===== src/rtl/decode_stage_if.sv =====
// Handshake and data bundle between fetch, decode, the register file and execute.
// The slave modport is the decode stage's view; master is the surrounding pipeline.
interface decode_stage_if #(
  parameter int XLEN      = 32,
  parameter int ADDR_SIZE = 32,
  parameter int REG_IDX   = 5
);
  logic                 startSig;
  logic                 interrupt_start;
  logic [XLEN-1:0]      fetch_data;
  logic [ADDR_SIZE-1:0] fetch_cur_pc;
  logic [ADDR_SIZE-1:0] fetch_nxt_pc;
  logic                 beforePipReadyToSend;
  logic                 nextPipReadyToRcv;
  logic                 wb_en;
  logic [REG_IDX-1:0]   wb_idx;
  logic [XLEN-1:0]      rf_rs1_data;
  logic [XLEN-1:0]      rf_rs2_data;
  logic [REG_IDX-1:0]   rf_rs1_idx;
  logic [REG_IDX-1:0]   rf_rs2_idx;
  logic                 curPipReadyToRcv;
  logic                 curPipReadyToSend;
  logic [3:0]           dec_op;
  logic [2:0]           dec_funct3;
  logic                 dec_funct7b5;
  logic [REG_IDX-1:0]   dec_rd_idx;
  logic [XLEN-1:0]      dec_imm;
  logic [XLEN-1:0]      dec_rs1_val;
  logic [XLEN-1:0]      dec_rs2_val;
  logic [ADDR_SIZE-1:0] dec_cur_pc;
  logic [ADDR_SIZE-1:0] dec_nxt_pc;
  logic                 dec_illegal;

  modport slave (
    input  startSig, interrupt_start, fetch_data, fetch_cur_pc, fetch_nxt_pc,
           beforePipReadyToSend, nextPipReadyToRcv, wb_en, wb_idx,
           rf_rs1_data, rf_rs2_data,
    output rf_rs1_idx, rf_rs2_idx, curPipReadyToRcv, curPipReadyToSend,
           dec_op, dec_funct3, dec_funct7b5, dec_rd_idx, dec_imm,
           dec_rs1_val, dec_rs2_val, dec_cur_pc, dec_nxt_pc, dec_illegal
  );

  modport master (
    output startSig, interrupt_start, fetch_data, fetch_cur_pc, fetch_nxt_pc,
           beforePipReadyToSend, nextPipReadyToRcv, wb_en, wb_idx,
           rf_rs1_data, rf_rs2_data,
    input  rf_rs1_idx, rf_rs2_idx, curPipReadyToRcv, curPipReadyToSend,
           dec_op, dec_funct3, dec_funct7b5, dec_rd_idx, dec_imm,
           dec_rs1_val, dec_rs2_val, dec_cur_pc, dec_nxt_pc, dec_illegal
  );
endinterface


===== src/rtl/decode_stage.sv =====
// RV32I decode stage: registers one instruction from fetch, decodes it, and holds it
// until its source registers are clear of in-flight writes before handing it to execute.
//
// state       | meaning
// ST_IDLE     | after reset, waiting for startSig
// ST_WAIT_BEF | empty, ready to accept from fetch
// ST_HOLD     | instruction held, sent once sources are not busy
module decode_stage #(
  parameter int XLEN      = 32,
  parameter int ADDR_SIZE = 32,
  parameter int REG_IDX   = 5
) (
  input logic           clk,
  input logic           rst,
  decode_stage_if.slave bus
);

  localparam int NREG = 1 << REG_IDX;

  localparam logic [6:0] OPC_LUI    = 7'b0110111;
  localparam logic [6:0] OPC_AUIPC  = 7'b0010111;
  localparam logic [6:0] OPC_JAL    = 7'b1101111;
  localparam logic [6:0] OPC_JALR   = 7'b1100111;
  localparam logic [6:0] OPC_BRANCH = 7'b1100011;
  localparam logic [6:0] OPC_LOAD   = 7'b0000011;
  localparam logic [6:0] OPC_STORE  = 7'b0100011;
  localparam logic [6:0] OPC_OPIMM  = 7'b0010011;
  localparam logic [6:0] OPC_OP     = 7'b0110011;

  localparam logic [3:0] CLS_LUI     = 4'd0;
  localparam logic [3:0] CLS_AUIPC   = 4'd1;
  localparam logic [3:0] CLS_JAL     = 4'd2;
  localparam logic [3:0] CLS_JALR    = 4'd3;
  localparam logic [3:0] CLS_BRANCH  = 4'd4;
  localparam logic [3:0] CLS_LOAD    = 4'd5;
  localparam logic [3:0] CLS_STORE   = 4'd6;
  localparam logic [3:0] CLS_OPIMM   = 4'd7;
  localparam logic [3:0] CLS_OP      = 4'd8;
  localparam logic [3:0] CLS_ILLEGAL = 4'd15;

  typedef enum logic [1:0] {
    ST_IDLE     = 2'd0,
    ST_WAIT_BEF = 2'd1,
    ST_HOLD     = 2'd2
  } state_t;

  state_t r_state;
  state_t w_state_nxt;

  logic [XLEN-1:0]      r_instr;
  logic [ADDR_SIZE-1:0] r_cur_pc;
  logic [ADDR_SIZE-1:0] r_nxt_pc;
  logic [3:0]           r_op;
  logic [REG_IDX-1:0]   r_rd;
  logic [XLEN-1:0]      r_imm;
  logic                 r_illegal;
  logic                 r_uses_rs1;
  logic                 r_uses_rs2;
  logic [NREG-1:0]      r_busy;

  logic                 w_flush;
  logic                 w_stall;
  logic                 w_ready_send;
  logic                 w_ready_rcv;
  logic                 w_send;
  logic                 w_accept;
  logic [NREG-1:0]      w_busy_nxt;

  logic [6:0]           w_opc;
  logic [XLEN-1:0]      w_in;
  logic [3:0]           w_op;
  logic [REG_IDX-1:0]   w_rd;
  logic [XLEN-1:0]      w_imm;
  logic                 w_illegal;
  logic                 w_uses_rs1;
  logic                 w_uses_rs2;
  logic [REG_IDX-1:0]   w_rs1;
  logic [REG_IDX-1:0]   w_rs2;

  // Combinational decode of the word fetch is offering; captured only on accept.
  assign w_in  = bus.fetch_data;
  assign w_opc = w_in[6:0];

  always_comb begin
    w_op       = CLS_ILLEGAL;
    w_imm      = '0;
    w_rd       = w_in[11:7];
    w_illegal  = 1'b0;
    w_uses_rs1 = 1'b0;
    w_uses_rs2 = 1'b0;
    case (w_opc)
      OPC_LUI: begin
        w_op  = CLS_LUI;
        w_imm = {w_in[31:12], 12'b0};
      end
      OPC_AUIPC: begin
        w_op  = CLS_AUIPC;
        w_imm = {w_in[31:12], 12'b0};
      end
      OPC_JAL: begin
        w_op  = CLS_JAL;
        w_imm = {{12{w_in[31]}}, w_in[19:12], w_in[20], w_in[30:21], 1'b0};
      end
      OPC_JALR: begin
        w_op       = CLS_JALR;
        w_imm      = {{20{w_in[31]}}, w_in[31:20]};
        w_uses_rs1 = 1'b1;
      end
      OPC_BRANCH: begin
        w_op       = CLS_BRANCH;
        w_imm      = {{20{w_in[31]}}, w_in[7], w_in[30:25], w_in[11:8], 1'b0};
        w_rd       = '0;
        w_uses_rs1 = 1'b1;
        w_uses_rs2 = 1'b1;
      end
      OPC_LOAD: begin
        w_op       = CLS_LOAD;
        w_imm      = {{20{w_in[31]}}, w_in[31:20]};
        w_uses_rs1 = 1'b1;
      end
      OPC_STORE: begin
        w_op       = CLS_STORE;
        w_imm      = {{20{w_in[31]}}, w_in[31:25], w_in[11:7]};
        w_rd       = '0;
        w_uses_rs1 = 1'b1;
        w_uses_rs2 = 1'b1;
      end
      OPC_OPIMM: begin
        w_op       = CLS_OPIMM;
        w_imm      = {{20{w_in[31]}}, w_in[31:20]};
        w_uses_rs1 = 1'b1;
      end
      OPC_OP: begin
        w_op       = CLS_OP;
        w_uses_rs1 = 1'b1;
        w_uses_rs2 = 1'b1;
      end
      default: begin
        w_op      = CLS_ILLEGAL;
        w_rd      = '0;
        w_illegal = 1'b1;
      end
    endcase
  end

  assign w_rs1   = r_instr[19:15];
  assign w_rs2   = r_instr[24:20];
  assign w_flush = bus.startSig | bus.interrupt_start;
  assign w_stall = (r_uses_rs1 & r_busy[w_rs1]) | (r_uses_rs2 & r_busy[w_rs2]);

  always_ff @(posedge clk or posedge rst) begin
    if (rst) begin
      r_state <= ST_IDLE;
    end else begin
      r_state <= w_state_nxt;
    end
  end

  // Flush blocks both transfers in its cycle so nothing escapes into execute.
  always_comb begin
    w_state_nxt  = r_state;
    w_ready_send = (r_state == ST_HOLD) & ~w_stall;
    w_ready_rcv  = (r_state == ST_WAIT_BEF) | (w_ready_send & bus.nextPipReadyToRcv);
    w_send       = w_ready_send & bus.nextPipReadyToRcv & ~w_flush;
    w_accept     = bus.beforePipReadyToSend & w_ready_rcv & ~w_flush;
    if (w_flush) begin
      w_state_nxt = ST_WAIT_BEF;
    end else begin
      case (r_state)
        ST_IDLE:     w_state_nxt = ST_IDLE;
        ST_WAIT_BEF: if (w_accept) w_state_nxt = ST_HOLD;
        ST_HOLD: begin
          if (w_accept)    w_state_nxt = ST_HOLD;
          else if (w_send) w_state_nxt = ST_WAIT_BEF;
        end
        default:     w_state_nxt = ST_IDLE;
      endcase
    end
  end

  // Set after clear so a same-cycle send to a register being written back wins.
  always_comb begin
    w_busy_nxt = r_busy;
    if (w_flush) begin
      w_busy_nxt = '0;
    end else begin
      if (bus.wb_en) w_busy_nxt[bus.wb_idx] = 1'b0;
      if (w_send && (r_rd != '0)) w_busy_nxt[r_rd] = 1'b1;
    end
    w_busy_nxt[0] = 1'b0;
  end

  always_ff @(posedge clk or posedge rst) begin
    if (rst) begin
      r_busy <= '0;
    end else begin
      r_busy <= w_busy_nxt;
    end
  end

  always_ff @(posedge clk or posedge rst) begin
    if (rst) begin
      r_instr    <= '0;
      r_cur_pc   <= '0;
      r_nxt_pc   <= '0;
      r_op       <= '0;
      r_rd       <= '0;
      r_imm      <= '0;
      r_illegal  <= 1'b0;
      r_uses_rs1 <= 1'b0;
      r_uses_rs2 <= 1'b0;
    end else if (w_accept) begin
      r_instr    <= w_in;
      r_cur_pc   <= bus.fetch_cur_pc;
      r_nxt_pc   <= bus.fetch_nxt_pc;
      r_op       <= w_op;
      r_rd       <= w_rd;
      r_imm      <= w_imm;
      r_illegal  <= w_illegal;
      r_uses_rs1 <= w_uses_rs1;
      r_uses_rs2 <= w_uses_rs2;
    end
  end

  assign bus.curPipReadyToSend = w_ready_send;
  assign bus.curPipReadyToRcv  = w_ready_rcv;
  assign bus.rf_rs1_idx        = w_rs1;
  assign bus.rf_rs2_idx        = w_rs2;
  assign bus.dec_op            = r_op;
  assign bus.dec_funct3        = r_instr[14:12];
  assign bus.dec_funct7b5      = r_instr[30];
  assign bus.dec_rd_idx        = r_rd;
  assign bus.dec_imm           = r_imm;
  assign bus.dec_rs1_val       = bus.rf_rs1_data;
  assign bus.dec_rs2_val       = bus.rf_rs2_data;
  assign bus.dec_cur_pc        = r_cur_pc;
  assign bus.dec_nxt_pc        = r_nxt_pc;
  assign bus.dec_illegal       = r_illegal;

endmodule


===== src/flat_wrapper.sv =====
// flat-port wrapper written by rule: the top's interface ports become plain ports
module decode_stage_flat 
#(
  parameter int XLEN      = 32,
  parameter int ADDR_SIZE = 32,
  parameter int REG_IDX   = 5
)
  (clk, rst, bus_startSig, bus_interrupt_start, bus_fetch_data, bus_fetch_cur_pc, bus_fetch_nxt_pc, bus_beforePipReadyToSend, bus_nextPipReadyToRcv, bus_wb_en, bus_wb_idx, bus_rf_rs1_data, bus_rf_rs2_data, bus_rf_rs1_idx, bus_rf_rs2_idx, bus_curPipReadyToRcv, bus_curPipReadyToSend, bus_dec_op, bus_dec_funct3, bus_dec_funct7b5, bus_dec_rd_idx, bus_dec_imm, bus_dec_rs1_val, bus_dec_rs2_val, bus_dec_cur_pc, bus_dec_nxt_pc, bus_dec_illegal);
  decode_stage_if #(.XLEN(XLEN), .ADDR_SIZE(ADDR_SIZE), .REG_IDX(REG_IDX)) bus_i ();
  input logic clk;
  input logic rst;
  input wire logic [$bits(bus_i.startSig)-1:0] bus_startSig;
  input wire logic [$bits(bus_i.interrupt_start)-1:0] bus_interrupt_start;
  input wire logic [$bits(bus_i.fetch_data)-1:0] bus_fetch_data;
  input wire logic [$bits(bus_i.fetch_cur_pc)-1:0] bus_fetch_cur_pc;
  input wire logic [$bits(bus_i.fetch_nxt_pc)-1:0] bus_fetch_nxt_pc;
  input wire logic [$bits(bus_i.beforePipReadyToSend)-1:0] bus_beforePipReadyToSend;
  input wire logic [$bits(bus_i.nextPipReadyToRcv)-1:0] bus_nextPipReadyToRcv;
  input wire logic [$bits(bus_i.wb_en)-1:0] bus_wb_en;
  input wire logic [$bits(bus_i.wb_idx)-1:0] bus_wb_idx;
  input wire logic [$bits(bus_i.rf_rs1_data)-1:0] bus_rf_rs1_data;
  input wire logic [$bits(bus_i.rf_rs2_data)-1:0] bus_rf_rs2_data;
  output wire logic [$bits(bus_i.rf_rs1_idx)-1:0] bus_rf_rs1_idx;
  output wire logic [$bits(bus_i.rf_rs2_idx)-1:0] bus_rf_rs2_idx;
  output wire logic [$bits(bus_i.curPipReadyToRcv)-1:0] bus_curPipReadyToRcv;
  output wire logic [$bits(bus_i.curPipReadyToSend)-1:0] bus_curPipReadyToSend;
  output wire logic [$bits(bus_i.dec_op)-1:0] bus_dec_op;
  output wire logic [$bits(bus_i.dec_funct3)-1:0] bus_dec_funct3;
  output wire logic [$bits(bus_i.dec_funct7b5)-1:0] bus_dec_funct7b5;
  output wire logic [$bits(bus_i.dec_rd_idx)-1:0] bus_dec_rd_idx;
  output wire logic [$bits(bus_i.dec_imm)-1:0] bus_dec_imm;
  output wire logic [$bits(bus_i.dec_rs1_val)-1:0] bus_dec_rs1_val;
  output wire logic [$bits(bus_i.dec_rs2_val)-1:0] bus_dec_rs2_val;
  output wire logic [$bits(bus_i.dec_cur_pc)-1:0] bus_dec_cur_pc;
  output wire logic [$bits(bus_i.dec_nxt_pc)-1:0] bus_dec_nxt_pc;
  output wire logic [$bits(bus_i.dec_illegal)-1:0] bus_dec_illegal;
  assign bus_i.startSig = bus_startSig;
  assign bus_i.interrupt_start = bus_interrupt_start;
  assign bus_i.fetch_data = bus_fetch_data;
  assign bus_i.fetch_cur_pc = bus_fetch_cur_pc;
  assign bus_i.fetch_nxt_pc = bus_fetch_nxt_pc;
  assign bus_i.beforePipReadyToSend = bus_beforePipReadyToSend;
  assign bus_i.nextPipReadyToRcv = bus_nextPipReadyToRcv;
  assign bus_i.wb_en = bus_wb_en;
  assign bus_i.wb_idx = bus_wb_idx;
  assign bus_i.rf_rs1_data = bus_rf_rs1_data;
  assign bus_i.rf_rs2_data = bus_rf_rs2_data;
  assign bus_rf_rs1_idx = bus_i.rf_rs1_idx;
  assign bus_rf_rs2_idx = bus_i.rf_rs2_idx;
  assign bus_curPipReadyToRcv = bus_i.curPipReadyToRcv;
  assign bus_curPipReadyToSend = bus_i.curPipReadyToSend;
  assign bus_dec_op = bus_i.dec_op;
  assign bus_dec_funct3 = bus_i.dec_funct3;
  assign bus_dec_funct7b5 = bus_i.dec_funct7b5;
  assign bus_dec_rd_idx = bus_i.dec_rd_idx;
  assign bus_dec_imm = bus_i.dec_imm;
  assign bus_dec_rs1_val = bus_i.dec_rs1_val;
  assign bus_dec_rs2_val = bus_i.dec_rs2_val;
  assign bus_dec_cur_pc = bus_i.dec_cur_pc;
  assign bus_dec_nxt_pc = bus_i.dec_nxt_pc;
  assign bus_dec_illegal = bus_i.dec_illegal;
  decode_stage #(.XLEN(XLEN), .ADDR_SIZE(ADDR_SIZE), .REG_IDX(REG_IDX)) u_core (.clk(clk), .rst(rst), .bus(bus_i));
endmodule

===== config.mk =====
export PLATFORM = ihp-sg13g2
export DESIGN_NAME = decode_stage_flat
export DESIGN_NICKNAME = d
export VERILOG_FILES = /design/src/rtl/decode_stage_if.sv /design/src/rtl/decode_stage.sv /design/src/flat_wrapper.sv
export SDC_FILE = /design/constraint.sdc
export NUM_CORES = 1
export LEC_CHECK = 0
export BUFFER_PORTS_ARGS = -buffer_cell sg13g2_buf_2
export CORE_ASPECT_RATIO = 1.25
export CORE_MARGIN = 35
export CORE_UTILIZATION = 45
export CTS_CLUSTER_SIZE = 4
export DETAILED_ROUTE_END_ITERATION = 6
export PLACE_DENSITY = 0.76
export SLEW_MARGIN = 20
export SYNTH_ARGS = -nofsm -noshare
export SYNTH_HDL_FRONTEND = slang
export SYNTH_SLANG_ARGS = --single-unit

===== constraint.sdc =====
create_clock -name clk -period 7.9 [get_ports clk]
set_input_delay 1.185 -clock clk [delete_from_list [all_inputs] [get_ports clk]]
set_output_delay 1.185 -clock clk [all_outputs]
set_load 0.005 [all_outputs]

* After elaboration in Yosys (flattened, before gate mapping)
Index checks and enable logic that the tools add are counted.
** Word-level totals
- Register bits after elaboration :: 172
- Input bits :: 172
- Output and inout port bits :: 186
- Logic and storage cells :: 79
** Operators by class
- Order comparisons :: 6
- Eq/ne operators :: 13
- Multiplexer cells :: 23
- Bitwise logic cells :: 15
- Reduce and logical (&&, ||, !) cells :: 11
** Operators by type and width (count)
- 32-bit one-hot mux with 5 select lines :: 1
- 32-bit 2-to-1 mux :: 4
- 4-bit one-hot mux with 9 select lines :: 1
- 32-bit bitwise AND :: 1
- 32-bit inverter :: 1
- 32-bit OR :: 1
- 5-bit by 6-bit less-than comparator with 1-bit output, second input constant :: 4
- 7-bit by 6-bit == test with 1-bit output, second input constant :: 3
- 7-bit == test, second input constant :: 3
- 7-bit by 5-bit == test with 1-bit output, second input constant :: 2
- 1-bit binary-select mux with 5-bit select :: 2
- 1-bit demux with 5-bit select :: 2
- 5-bit by 1-bit greater-or-equal comparator with 1-bit output, second input constant :: 2
- 9-bit OR reduction :: 1
- 2-bit 2-to-1 mux :: 4
- 1-bit bitwise AND :: 7
- 7-bit by 2-bit == test with 1-bit output, second input constant :: 1
- 1-bit 2-to-1 mux :: 7
- 7-bit OR reduction :: 1
- 3-bit OR reduction :: 2
- 6-bit OR reduction :: 1
- 5-bit 2-to-1 mux :: 1
- 5-bit nonzero test :: 1
- 4-bit by 1-bit != test with 1-bit output, second input constant :: 1
- other kinds (9) :: 14

* Depth between registers and ports, before layout
Gate-level depths: netlist of the first run.
- Word-level depth :: 13
- Gate-level depth with buffers :: 12
- Gate-level depth less buffers :: 7

* Worst setup path after synthesis of the first run
Ideal clock, no wire load.
- Kind :: input port to output port
- Start point :: input port bus_nextPipReadyToRcv
- End point :: output port bus_curPipReadyToRcv
- Data arrival time :: 1.522 ns
- Data required time :: 6.715 ns
- Path slack :: 5.193 ns
- Stages :: 4
- Buffers on the path :: 1
- Cells stage by stage :: and4_1 > buf_2 > a21oi_1 > inv_1
** Between the ends
- Word-level cells in the longest chain between the ends :: 2
** Ends and longest elaborated chain
- start, declared :: RTL line flat_wrapper.sv:18 : input wire logic [$bits(bus_i.nextPipReadyToRcv)-1:0] bus_nextPipReadyToRcv;
- 1-bit bitwise AND :: RTL line decode_stage.sv:163 : w_ready_rcv = (r_state == ST_WAIT_BEF) | (w_ready_send & bus.nextPipReadyToRcv);
- 1-bit OR :: RTL line decode_stage.sv:163
- end, declared :: RTL line flat_wrapper.sv:25 : output wire logic [$bits(bus_i.curPipReadyToRcv)-1:0] bus_curPipReadyToRcv;
No other way between the ends.

* Worst setup path after layout of the first run
- Start point :: register u_core.r_instr[22]
- End point :: output port bus_curPipReadyToRcv
** Between the ends
- Word-level cells in the longest chain between the ends :: 8
** Ends and longest elaborated chain
- start, declared :: RTL line decode_stage.sv:50 : logic [XLEN-1:0] r_instr;
- start signal, assigned :: RTL line decode_stage.sv:213 : r_instr <= w_in;
- 1-bit binary-select mux with 5-bit select :: RTL line decode_stage.sv:149 : assign w_stall = (r_uses_rs1 & r_busy[w_rs1]) | (r_uses_rs2 & r_busy[w_rs2]);
- 1-bit 2-to-1 mux (implied by the code) :: RTL line decode_stage.sv:149
- 1-bit bitwise AND :: RTL line decode_stage.sv:149
- 1-bit OR :: RTL line decode_stage.sv:149
- 1-bit inverter :: RTL line decode_stage.sv:162 : w_ready_send = (r_state == ST_HOLD) & ~w_stall;
- 1-bit bitwise AND :: RTL line decode_stage.sv:162
- 1-bit bitwise AND :: RTL line decode_stage.sv:163
- 1-bit OR :: RTL line decode_stage.sv:163
No other way between the ends. The select of a mux whose other input is x is not followed.

==> results of run 1 <==
## placed cells by master, fill, tap and decap left out
cell type	count
or2_1	3
and2_1	17
buf_2	229
nand4_1	8
xnor2_1	1
dfrbpq_1	155
nor3_1	11
mux2_1	101
or3_1	1
a221oi_1	3
buf_8	33
nor2b_1	14
inv_1	22
nand2b_1	3
and4_1	3
nand3_1	38
a21o_1	2
nor2_1	36
nand2_1	38
nor4_1	1
buf_1	66
a21oi_1	28
a21o_2	1
o21ai_1	39
and3_1	5
nand3b_1	3
or4_1	1
buf_16	16
a22oi_1	30
mux4_1	15
## critical path, stage by stage, from the launching register on
cell	delay (ns)
dfrbpq_1	0.25
buf_1	0.31
mux4_1	0.31
mux4_1	0.20
o21ai_1	0.09
a21o_2	0.13
and4_1	0.27
a21oi_1	0.12
inv_1	0.05
buf_2	0.08
## worst max path at each step
stage / endpoint / slack [ns] / cells after the start
3_5_place_dp: u_core.bus.dec_imm[5]$_DFFE_PP0P_ / 4.66 / 9
5_1_grt: bus_curPipReadyToRcv / 4.40 / 9
2_1_floorplan: u_core.bus.dec_cur_pc[0]$_DFFE_PP0P_ / 3.87 / 1
4_1_cts: bus_curPipReadyToRcv / 4.54 / 9
6_report: bus_curPipReadyToRcv / 4.56 / 9
3_3_place_gp: u_core.bus.dec_imm[6]$_DFFE_PP0P_ / 4.78 / 9
## layout make-up
cell class              count  area (um2)
fillers                  1501       12700
flip-flops and latches    155        7590
multi-input cells         402        5020
repair buffers            295        2560
clock buffers              49        1500
inverters                  17        92.5
clock inverters             5        27.2
## through the flow
step                hold WS, ns  power [mW]  setup slack, ns  util, %
finish                    0.303        2.44             4.56     57.0
global route              0.320        2.52             4.40     57.0
CTS                       0.304        2.45             4.54     57.0
detailed placement        0.296        1.59             4.66     51.8
global placement          0.296        1.58             4.78     51.8
floorplan                 0.276        1.43             3.87        -
## report_power, final
group          total (mW)  internal (mW)  switching (mW)
Clock               0.867          0.601           0.265
Sequential           1.26           1.21          0.0507
Combinational       0.315          0.182           0.132
Total                2.44           1.99           0.448
## flip-flops by register name, summed over array words and instances (netlist names)
signal / cells
u_core.bus.dec_cur_pc: 32
u_core.bus.dec_imm: 32
u_core.bus.dec_nxt_pc: 32
u_core.r_busy: 31
u_core.r_instr: 14
u_core.bus.dec_rd_idx: 5
u_core.bus.dec_op: 4
u_core.r_state: 2
u_core.bus.dec_illegal: 1
u_core.r_uses_rs1: 1
u_core.r_uses_rs2: 1
## cells by family after synthesis
logic type / count (synthesis) / synth area share (%)
and+or+nand+nor: 182 / 11.6
DFF: 155 / 55.4
buffers and inverters: 129 / 7.92
muxes: 116 / 17.5
AOI/OAI and AO/OA: 103 / 7.42
xor gates and xnor gates: 1 / 0.106
## metal layers
layer / vias up / GRT usage (%) / wire (um)
Metal1: 2964 / - / -
Metal2: 2899 / 20.0 / 19700
Metal3: 238 / 11.9 / 15600
Metal4: 0 / 0.347 / 1370
Metal5: - / 0 / 0
==> impl_metrics.csv, run 1 <==
group,metric,value,unit
critical_path,regToRegSetupSlack,5.07,ns
die,taps,0,
timing,finalHoldViolations,0,
clocking,cts_hold_buf,0,
synth,synth.top_cell.area_share,55.4,%
drt,initialDrtViolationCount,312,
drt,drc,0,
worst_hold_path,min_path_cells,2,
synth,syn_inst,686,
synth,ys_seq_elements,155,
finish,n_antenna_cell,0,
clocking,clock-sinks,155,
finish,drive_gt1_share,30.2,%
drt,routed_wl,36700,um
synth,synth_seq_area_share,55.4,%
synth,synth.most_common_cell,"dfrbpq_1",
timing,fanout_violations,1,
die,die_area,0.0599,mm2
critical_path,start_kind,"flop",
synth,synth_commonest_cells,"155 x dfrbpq_1, 101 x mux2_1, 90 x buf_1, 39 x o21ai_1",
drt,antenna_left,0,
clocking,cts_buffer_depth,3,
critical_path,crit_required,6.71,ns
die,initial_core_util,46.5,%
critical_path,r2r-end,"u_core.bus.dec_imm[7]$_DFFE_PP0P_",
timing,drv_slew,0,
critical_path,reg2reg_depth,11,
worst_hold_path,min_from,"u_core.r_busy[15]$_DFF_PP0_",
timing,worst_pin_slew,0.631,ns
clocking,cts_resized,0,
synth,synth_warnings,1,
power_and_ir_drop,powerDensity,145,mW/mm2
placed_design,dp_hpwl,29600,um
clocking,cts_tree,"done",
critical_path,worstSetupPathType,"reg2out",
placed_design,post-place-cells,869,
die,core_area,0.0295,mm2
power_and_ir_drop,leakage,924,nW
timing,rsz0062_at_grt,"false",
synth,synth.avg_cell_area,20.0,um2
clocking,htreeDepth,5,
power_and_ir_drop,vdd_drop_max,1820,uV
worst_hold_path,hold_class,"reg2reg",
synth,synth.distinct_cells,31,
placed_design,io_buffers,229,
synth,synth_nets,858,
clocking,clock_latency,0.37,ns
outcome,outcome,"complete, but fails checks",
die,die_y,265,um
placed_design,gp_routability_congestion,0.565,
finish,final-instance-count-excl-fill,923,
clocking,cts_buffers,49,
job,cap_violations,0,
synth,synth_area_leader_cell,"dfrbpq_1",
global_route,grt_pass1_vias,6261,
global_route,grt_pass1_wl,51600,um
timing,relSlewSlack,74.8,%
global_route,gr-total-overflow,0,
clocking,cts_setup_buffers,0,
synth,yosys-top-cells-area,"dfrbpq_1 55%, mux2_1 13%, buf_1 4.8%, mux4_1 4.2%, o21ai_1 2.6%",
outcome,violations,"fanout limit",
timing,setup_violations,0,
critical_path,critPathLaunch,"u_core.r_instr[22]$_DFFE_PP0P_",
critical_path,cp_max_fo,8,
placed_design,placed_area,0.0153,mm2
drt,vias_per_cell,6.61,
critical_path,critical_path_arrival,2.15,ns
drt,dr.pass1.iters,5,
clocking,clk_pin_slew,0.03,ns
critical_path,endpoint_kind,"primary output",
finish,area_growth,22.6,%
drt,routedWlPerCell,39.7,um
clocking,cts_root_buf,"buf_8",
drt,via_count,6101,
finish,nNetsFinal,1092,
timing,fin_crit_sh,42.2,%
worst_hold_path,whs_endpoint,"u_core.r_busy[15]$_DFF_PP0_",
die,die_w,226,um
timing,finalCriticalPeriod,3.34,ns
finish,final_area,0.0168,mm2
critical_path,rr_startpoint,"u_core.r_instr[22]$_DFFE_PP0P_",
timing,finalSetupTns,0,ns
die,pin_count,358,
synth,ys.flop_type,"dfrbpq_1",
die,rows,50,
timing,max_clock_freq,0.300,GHz
global_route,antenna_found_initial,0,
synth,synth.cell_area,0.0137,mm2
timing,clock_skew,0.00928,ns
global_route,track_usage,7.82,%
global_route,grt_start_max_net_pins,17,
No activity file was read; power rests on OpenSTA's default activity.
==> inputs of run 2 (changes only) <==
--- a/config.mk
+++ b/config.mk
@@ -5,13 +5,14 @@
 export SDC_FILE = /design/constraint.sdc
 export NUM_CORES = 1
 export LEC_CHECK = 0
+export ABC_AREA = 1
 export BUFFER_PORTS_ARGS = -buffer_cell sg13g2_buf_2
 export CORE_ASPECT_RATIO = 1.25
 export CORE_MARGIN = 35
 export CORE_UTILIZATION = 45
 export CTS_CLUSTER_SIZE = 4
 export DETAILED_ROUTE_END_ITERATION = 6
-export PLACE_DENSITY = 0.76
+export PLACE_DENSITY = 0.77
 export SLEW_MARGIN = 20
 export SYNTH_ARGS = -nofsm -noshare
 export SYNTH_HDL_FRONTEND = slang
==> constraint.sdc (replaced) <==
create_clock -name clk -period 3 [get_ports clk]
set_input_delay 0.45 -clock clk [delete_from_list [all_inputs] [get_ports clk]]
set_output_delay 0.45 -clock clk [all_outputs]
set_load 0.005 [all_outputs]
==> run 2 against run 1 <==
Against the previous run: the run still ends with fanout limit unresolved; cell count rose by 38%; routed wire length rose by 8.2%; die area rose by 8.8%; combinational power rose to 2.6 times the previous value; sequential share of layout area fell by 2.5 points; utilization fell by 3.2 points; clock skew fell by 0.0025 ns; synthesized cell count rose by 47%; synthesized area rose by 12%; final area rose by 5.9%.
==> impl_metrics.csv, run 2 <==
group,metric,value,unit
timing,clock_skew,0.00675,ns
timing,finalSetupTns,0,ns
critical_path,crit_required,2.55,ns
power_and_ir_drop,leakage,1060,nW
drt,drt-metal2-wl,22400,um
timing,max_clock_freq,0.430,GHz
drt,top_layer,"Metal5",
die,die_y,277,um
synth,ys.flop_type,"dfrbpq_1",
die,taps,0,
drt,vias_per_cell,6.04,
power_and_ir_drop,p_sw,1.28,mW
power_and_ir_drop,pwr-share-seq,51.6,%
clocking,htreeDepth,5,
worst_hold_path,min_from,"bus_fetch_nxt_pc[22]",
die,die_w,235,um
finish,final_core_util,53.8,%
synth,ys_seq_elements,155,
synth,synth.cell_area,0.0154,mm2
synth,syn_inst,1009,
drt,initialDrtViolationCount,480,
finish,multiInputGateArea,0.00514,mm2
drt,via_count,7677,
synth,synth_seq_area_share,49.3,%
power_and_ir_drop,p_sw_share,20.0,%
timing,fin_crit_sh,77.6,%
placed_design,io_buffers,229,
die,rows,53,
power_and_ir_drop,internal_power,5.13,mW
power_and_ir_drop,powerDensity,360,mW/mm2
clocking,cts_hold_buf,0,
worst_hold_path,whs_endpoint,"u_core.bus.dec_nxt_pc[22]$_DFFE_PP0P_",
finish,final_area,0.0178,mm2
synth,synth_nets,1181,
finish,final_cell_mix,"229 x buf_2, 182 x nand2_1, 157 x o21ai_1",
synth,synth_area_leader_cell,"dfrbpq_1",
drt,metal4WireLength,1520,um
power_and_ir_drop,power,6.41,mW
critical_path,rr_startpoint,"u_core.r_instr[17]$_DFFE_PP0P_",
worst_hold_path,min_path_cells,3,
synth,synth.distinct_cells,29,
drt,wl_metal3,15800,um
placed_design,dp_hpwl,32600,um
timing,drv_slew,0,
clocking,clock-sinks,155,
clocking,cts_buffer_depth,3,
placed_design,gp_routability_congestion,0.569,
power_and_ir_drop,clkPwrFrac,35.8,%
global_route,gr-total-overflow,0,
timing,worst_pin_slew,0.465,ns
placed_design,placed_area,0.0163,mm2
worst_hold_path,hold_class,"in2reg",
clocking,cts_buffers,49,
die,pin_count,358,
synth,synth.top_cell.area_share,49.3,%
synth,yosys-top-cells-area,"dfrbpq_1 49%, o21ai_1 9.2%, nand2_1 8.6%, buf_16 6.8%, a21oi_1 4.8%",
global_route,grt_pass1_vias,7304,
finish,area_growth,15.5,%
critical_path,worstSetupPathType,"reg2out",
timing,relSlewSlack,81.4,%
outcome,violations,"fanout limit",
timing,fanout_violations,1,
global_route,grt_start_max_net_pins,17,
critical_path,regToRegSetupSlack,0.76,ns
synth,synth_commonest_cells,"182 x nand2_1, 157 x o21ai_1, 155 x dfrbpq_1, 125 x inv_1, 81 x a21oi_1",
clocking,cts_setup_buffers,0,
finish,regArea,0.00759,mm2
die,die_area,0.0652,mm2
finish,drive_gt1_share,23.6,%
clocking,cts_root_buf,"buf_8",
drt,antenna_left,0,
global_route,antenna_found_initial,0,
finish,n_antenna_cell,0,
synth,synth.avg_cell_area,15.3,um2
critical_path,cp_max_fo,8,
drt,routed_wl,39700,um
critical_path,endpoint_kind,"primary output",
power_and_ir_drop,vdd_drop_max,13100,uV
finish,nNetsFinal,1440,
critical_path,r2r-end,"u_core.bus.dec_nxt_pc[2]$_DFFE_PP0P_",
clocking,clock_latency,0.37,ns
clocking,clk_pin_slew,0.03,ns
power_and_ir_drop,power_frac_comb,12.7,%
critical_path,critical_path_arrival,1.88,ns
drt,routedWlPerCell,31.2,um
global_route,grt_pass1_wl,55700,um
finish,fill_cells,1904,
job,cap_violations,0,
clocking,cts_tree,"done",
die,initial_core_util,46.6,%
die,core_area,0.0331,mm2
clocking,cts_resized,0,
outcome,outcome,"complete, but fails checks",
critical_path,reg2reg_depth,17,
synth,synth_warnings,1,
finish,final_common_cell,"buf_2",
timing,finalHoldViolations,0,
drt,dr.pass1.iters,4,
timing,finalCriticalPeriod,2.33,ns
synth,synth.most_common_cell,"nand2_1",
critical_path,start_kind,"flop",
timing,setup_violations,0,
global_route,track_usage,7.83,%
timing,rsz0062_at_grt,"false",
drt,drc,0,
run 2: how the worst max path moves through the flow:
stage | startpoint | to | slack [ns] | depth (start not counted)
after floorplan | rst | u_core.bus.dec_cur_pc[0]$_DFFE_PP0P_ | 1.0 | 1
after global placement | u_core.r_instr[17]$_DFFE_PP0P_ | u_core.bus.dec_nxt_pc[0]$_DFFE_PP0P_ | 0.89 | 17
after detailed placement | u_core.r_instr[17]$_DFFE_PP0P_ | u_core.bus.dec_cur_pc[28]$_DFFE_PP0P_ | 0.80 | 17
after CTS | u_core.r_instr[17]$_DFFE_PP0P_ | bus_curPipReadyToRcv | 0.67 | 12
after global routing | u_core.r_instr[17]$_DFFE_PP0P_ | bus_curPipReadyToRcv | 0.52 | 12
final | u_core.r_instr[17]$_DFFE_PP0P_ | bus_curPipReadyToRcv | 0.67 | 12
run 2: per-stage QoR:
step | setup slack (ns) | hold WS, ns | std cells
2_1_floorplan | 0.996 | 0.266 | 1009
3_5_place_dp | 0.796 | 0.281 | 1217
3_3_place_gp | 0.893 | 0.276 | 1217
4_1_cts | 0.667 | 0.229 | 1271
6_report | 0.673 | 0.253 | 1271
5_1_grt | 0.515 | 0.219 | 1271
run 2: logic make-up (layout without fill, tap and decap cells):
group | Yosys count | count (layout) | share of synthesized area (%)
and+or+nand+nor | 360 | 360 | 18.8
buffers and inverters | 249 | 511 | 17.3
AOI/OAI and AO/OA | 245 | 245 | 14.6
DFF | 155 | 155 | 49.3
run 2: area by class of cell:
type                       instances  share of cell area, %
clock buffer                      49                   8.45
clock inverter                     5                  0.153
inverter                         129                   4.08
multi-input combinational        605                   28.9
sequential                       155                   42.7
timing repair buffer             328                   15.8
run 2: per-layer routing:
layer	vias up	GRT usage, %
Metal5	-	0
Metal4	4	0.310
Metal3	258	11.1
Metal2	3576	20.9
Metal1	3839	-
run 2: power groups by stage:
| stage | logic, mW | clock network, mW | registers (mW) |
|---|---|---|---|
| floorplan | 0.501 | 0 | 3.31 |
| global placement | 0.797 | 0 | 3.32 |
| detailed placement | 0.824 | 0 | 3.32 |
| CTS | 0.821 | 2.31 | 3.31 |
| global route | 0.905 | 2.40 | 3.33 |
| finish | 0.811 | 2.29 | 3.31 |
run 2: critical path, cell delays in order (launching register included):
cell,delay [ns]
dfrbpq_1,0.23
buf_1,0.19
buf_1,0.21
nand2b_1,0.10
nand3b_1,0.06
nand3_1,0.10
nand3_1,0.07
nor2b_2,0.11
nor2_2,0.04
nor2b_2,0.05
nand3_1,0.17
nand2_2,0.07
buf_2,0.11
==> inputs of run 3 (changes only) <==
--- a/config.mk
+++ b/config.mk
@@ -5,14 +5,14 @@
 export SDC_FILE = /design/constraint.sdc
 export NUM_CORES = 1
 export LEC_CHECK = 0
-export ABC_AREA = 1
+export ABC_AREA = 0
 export BUFFER_PORTS_ARGS = -buffer_cell sg13g2_buf_2
 export CORE_ASPECT_RATIO = 1.25
 export CORE_MARGIN = 35
 export CORE_UTILIZATION = 45
 export CTS_CLUSTER_SIZE = 4
 export DETAILED_ROUTE_END_ITERATION = 6
-export PLACE_DENSITY = 0.77
+export PLACE_DENSITY = 0.79
 export SLEW_MARGIN = 20
 export SYNTH_ARGS = -nofsm -noshare
 export SYNTH_HDL_FRONTEND = slang
==> constraint.sdc (replaced) <==
create_clock -name clk -period 2.1 [get_ports clk]
set_input_delay 0.315 -clock clk [delete_from_list [all_inputs] [get_ports clk]]
set_output_delay 0.315 -clock clk [all_outputs]
set_load 0.005 [all_outputs]
==> run 3 against run 2 <==
Against the previous run: the run still ends with fanout limit unresolved; critical path depth decreased by 3; critical path type unchanged; first-iteration DRC count down 26%; die area decreased by 8.1%; critical endpoint unchanged; clock skew rose by 0.0012 ns; global-route usage about the same; clock power up 42%; count of clock-buffer cells in the layout unchanged.
==> impl_metrics.csv, run 3 (synthesis results as in run 1) <==
group,metric,value,unit
outcome,outcome,"complete, but fails checks",
outcome,violations,"fanout limit",
drt,metal4WireLength,1820,um
finish,nNetsFinal,1117,
placed_design,pre_cts_ws,0.0515,ns
drt,routedWlPerCell,38.6,um
timing,setup_violations,0,
clocking,cts_buffer_depth,3,
drt,drt-metal2-wl,20400,um
finish,final_cell_mix,"240 x buf_2, 152 x dfrbpq_1, 101 x mux2_1",
finish,final_core_util,58.0,%
critical_path,slowest_stage,"dfrbpq_2",
power_and_ir_drop,p_sw_share,18.1,%
timing,drv_slew,0,
clocking,clock-sinks,155,
drt,antenna_left,0,
die,die_area,0.0599,mm2
critical_path,path_buf_inv,4,
critical_path,cp_max_fo,8,
placed_design,dp_hpwl,29900,um
timing,relSlewSlack,78.7,%
drt,initialDrtViolationCount,356,
global_route,gr-total-overflow,0,
clocking,htreeDepth,5,
job,cap_violations,0,
die,initial_core_util,46.5,%
clocking,clk_pin_slew,0.03,ns
critical_path,reg2reg_depth,10,
die,pin_count,358,
power_and_ir_drop,p_sw,1.67,mW
die,taps,0,
critical_path,worstSetupPathType,"reg2out",
finish,drive_gt1_share,32.0,%
timing,fanout_violations,1,
timing,finalCriticalPeriod,2.05,ns
global_route,grt_pass1_vias,6305,
die,core_area,0.0295,mm2
clocking,clock_latency,0.37,ns
worst_hold_path,min_path_cells,2,
global_route,track_usage,7.85,%
drt,via_count,6178,
critical_path,critical_path_arrival,1.73,ns
timing,rsz0062_at_grt,"true",
clocking,cts_tree,"done",
drt,dr.pass1.iters,5,
timing,fin_ws,0.0541,ns
critical_path,crit_required,1.78,ns
power_and_ir_drop,clkPwrFrac,35.3,%
timing,finalSetupTns,0,ns
critical_path,critical_path.cell_chain,"buf_1, mux4_1, mux4_1, and3_1, inv_1, and4_2, a21oi_2, inv_1, buf_2",
finish,multiInputGateArea,0.00503,mm2
timing,max_clock_freq,0.489,GHz
power_and_ir_drop,leakage,914,nW
timing,clock_skew,0.00792,ns
timing,fin_crit_sh,97.4,%
placed_design,gp_routability_congestion,0.572,
power_and_ir_drop,pwr-share-seq,51.6,%
power_and_ir_drop,power_frac_comb,13.1,%
power_and_ir_drop,internal_power,7.54,mW
finish,fill_cells,1486,
drt,drc,0,
clocking,cts_hold_buf,0,
global_route,grt_start_max_net_pins,17,
finish,n_antenna_cell,0,
critical_path,crit_path_max_incr_delay,0.23,ns
worst_hold_path,hold_class,"in2reg",
clocking,cts_root_buf,"buf_8",
critical_path,crit_cells,9,
timing,worst_pin_slew,0.534,ns
clocking,cts_buffers,49,
drt,vias_per_cell,6.52,
finish,final_common_cell,"buf_2",
drt,wl_metal3,14400,um
global_route,grt_pass1_wl,51400,um
placed_design,io_buffers,229,
critical_path,cp_top_family,"multiplexers",
finish,area_growth,24.8,%
power_and_ir_drop,power,9.21,mW
global_route,antenna_found_initial,0,
die,rows,50,
critical_path,start_kind,"flop",
power_and_ir_drop,powerDensity,539,mW/mm2
finish,regArea,0.00760,mm2
drt,routed_wl,36600,um
timing,finalHoldViolations,0,
die,die_w,226,um
critical_path,endpoint_kind,"primary output",
die,die_y,265,um
power_and_ir_drop,vdd_drop_max,5730,uV
==> run 3: changes by cell type in the layout (fill, tap and decap cells not counted), sizes merged, moves of 15 or more <==
cell	change
a22oi	+25
mux4	+15
o21ai	-118
mux2	+101
nor2	-25
nand3	-40
inv	-112
a21oi	-54
nand2	-147
==> run 3: path summary, 6_finish.rpt <==
path,startpoint,end,slack (ns)
max reg2reg,u_core.r_instr[17]$_DFFE_PP0P_,u_core.r_busy[27]$_DFF_PP0_,0.14
max in group asynchronous,rst,u_core.bus.dec_imm[29]$_DFFE_PP0P_,1.22
min reg2reg,u_core.bus.dec_op[3]$_DFFE_PP0P_,u_core.bus.dec_op[3]$_DFFE_PP0P_,0.31
min,bus_fetch_nxt_pc[21],u_core.bus.dec_nxt_pc[21]$_DFFE_PP0P_,0.14
max,u_core.r_instr[17]$_DFFE_PP0P_,bus_curPipReadyToRcv,0.05
min in group asynchronous,rst,u_core.bus.dec_cur_pc[29]$_DFFE_PP0P_,0.21
==> run 3: layout make-up <==
class / instances / share of cell area [%]
Clock buffer: 49 / 8.80
Clock inverter: 5 / 0.159
Inverter: 17 / 0.552
Multi-Input combinational cell: 402 / 29.4
Sequential cell: 155 / 44.4
Timing Repair Buffer: 320 / 16.6
==> run 3: stage by stage <==
step	cell area (um2)	hold WS (ns)	cells
after floorplan	13700	0.276	686
after global placement	15400	0.296	883
after detailed placement	15400	0.307	883
after CTS	17000	0.112	938
after global routing	17100	0.0957	948
final	17100	0.139	948
==> run 3: power groups by stage <==
| stage | logic [mW] | clock network, mW | registers (mW) |
|---|---|---|---|
| floorplan | 0.611 | 0 | 4.74 |
| global placement | 1.15 | 0 | 4.78 |
| detailed placement | 1.18 | 0 | 4.78 |
| CTS | 1.18 | 3.27 | 4.76 |
| global route | 1.31 | 3.41 | 4.80 |
| finish | 1.20 | 3.25 | 4.76 |
==> run 3: repair_timing <==
action                                  CTS  global route
setup buffers                             1            10
pin swaps                                 1             4
endpoints found under the setup margin    1             2
gates cloned                              0             0
resized for setup                         6             7
==> run 3: per-layer routing <==
layer / track usage [%] / share of wire, % / up-vias
Metal4: 0.354 / 5.0 / 2
Metal1: - / - / 3022
Metal2: 21.0 / 56 / 2903
Metal5: 0 / 0.0082 / -
Metal3: 11.1 / 39 / 251
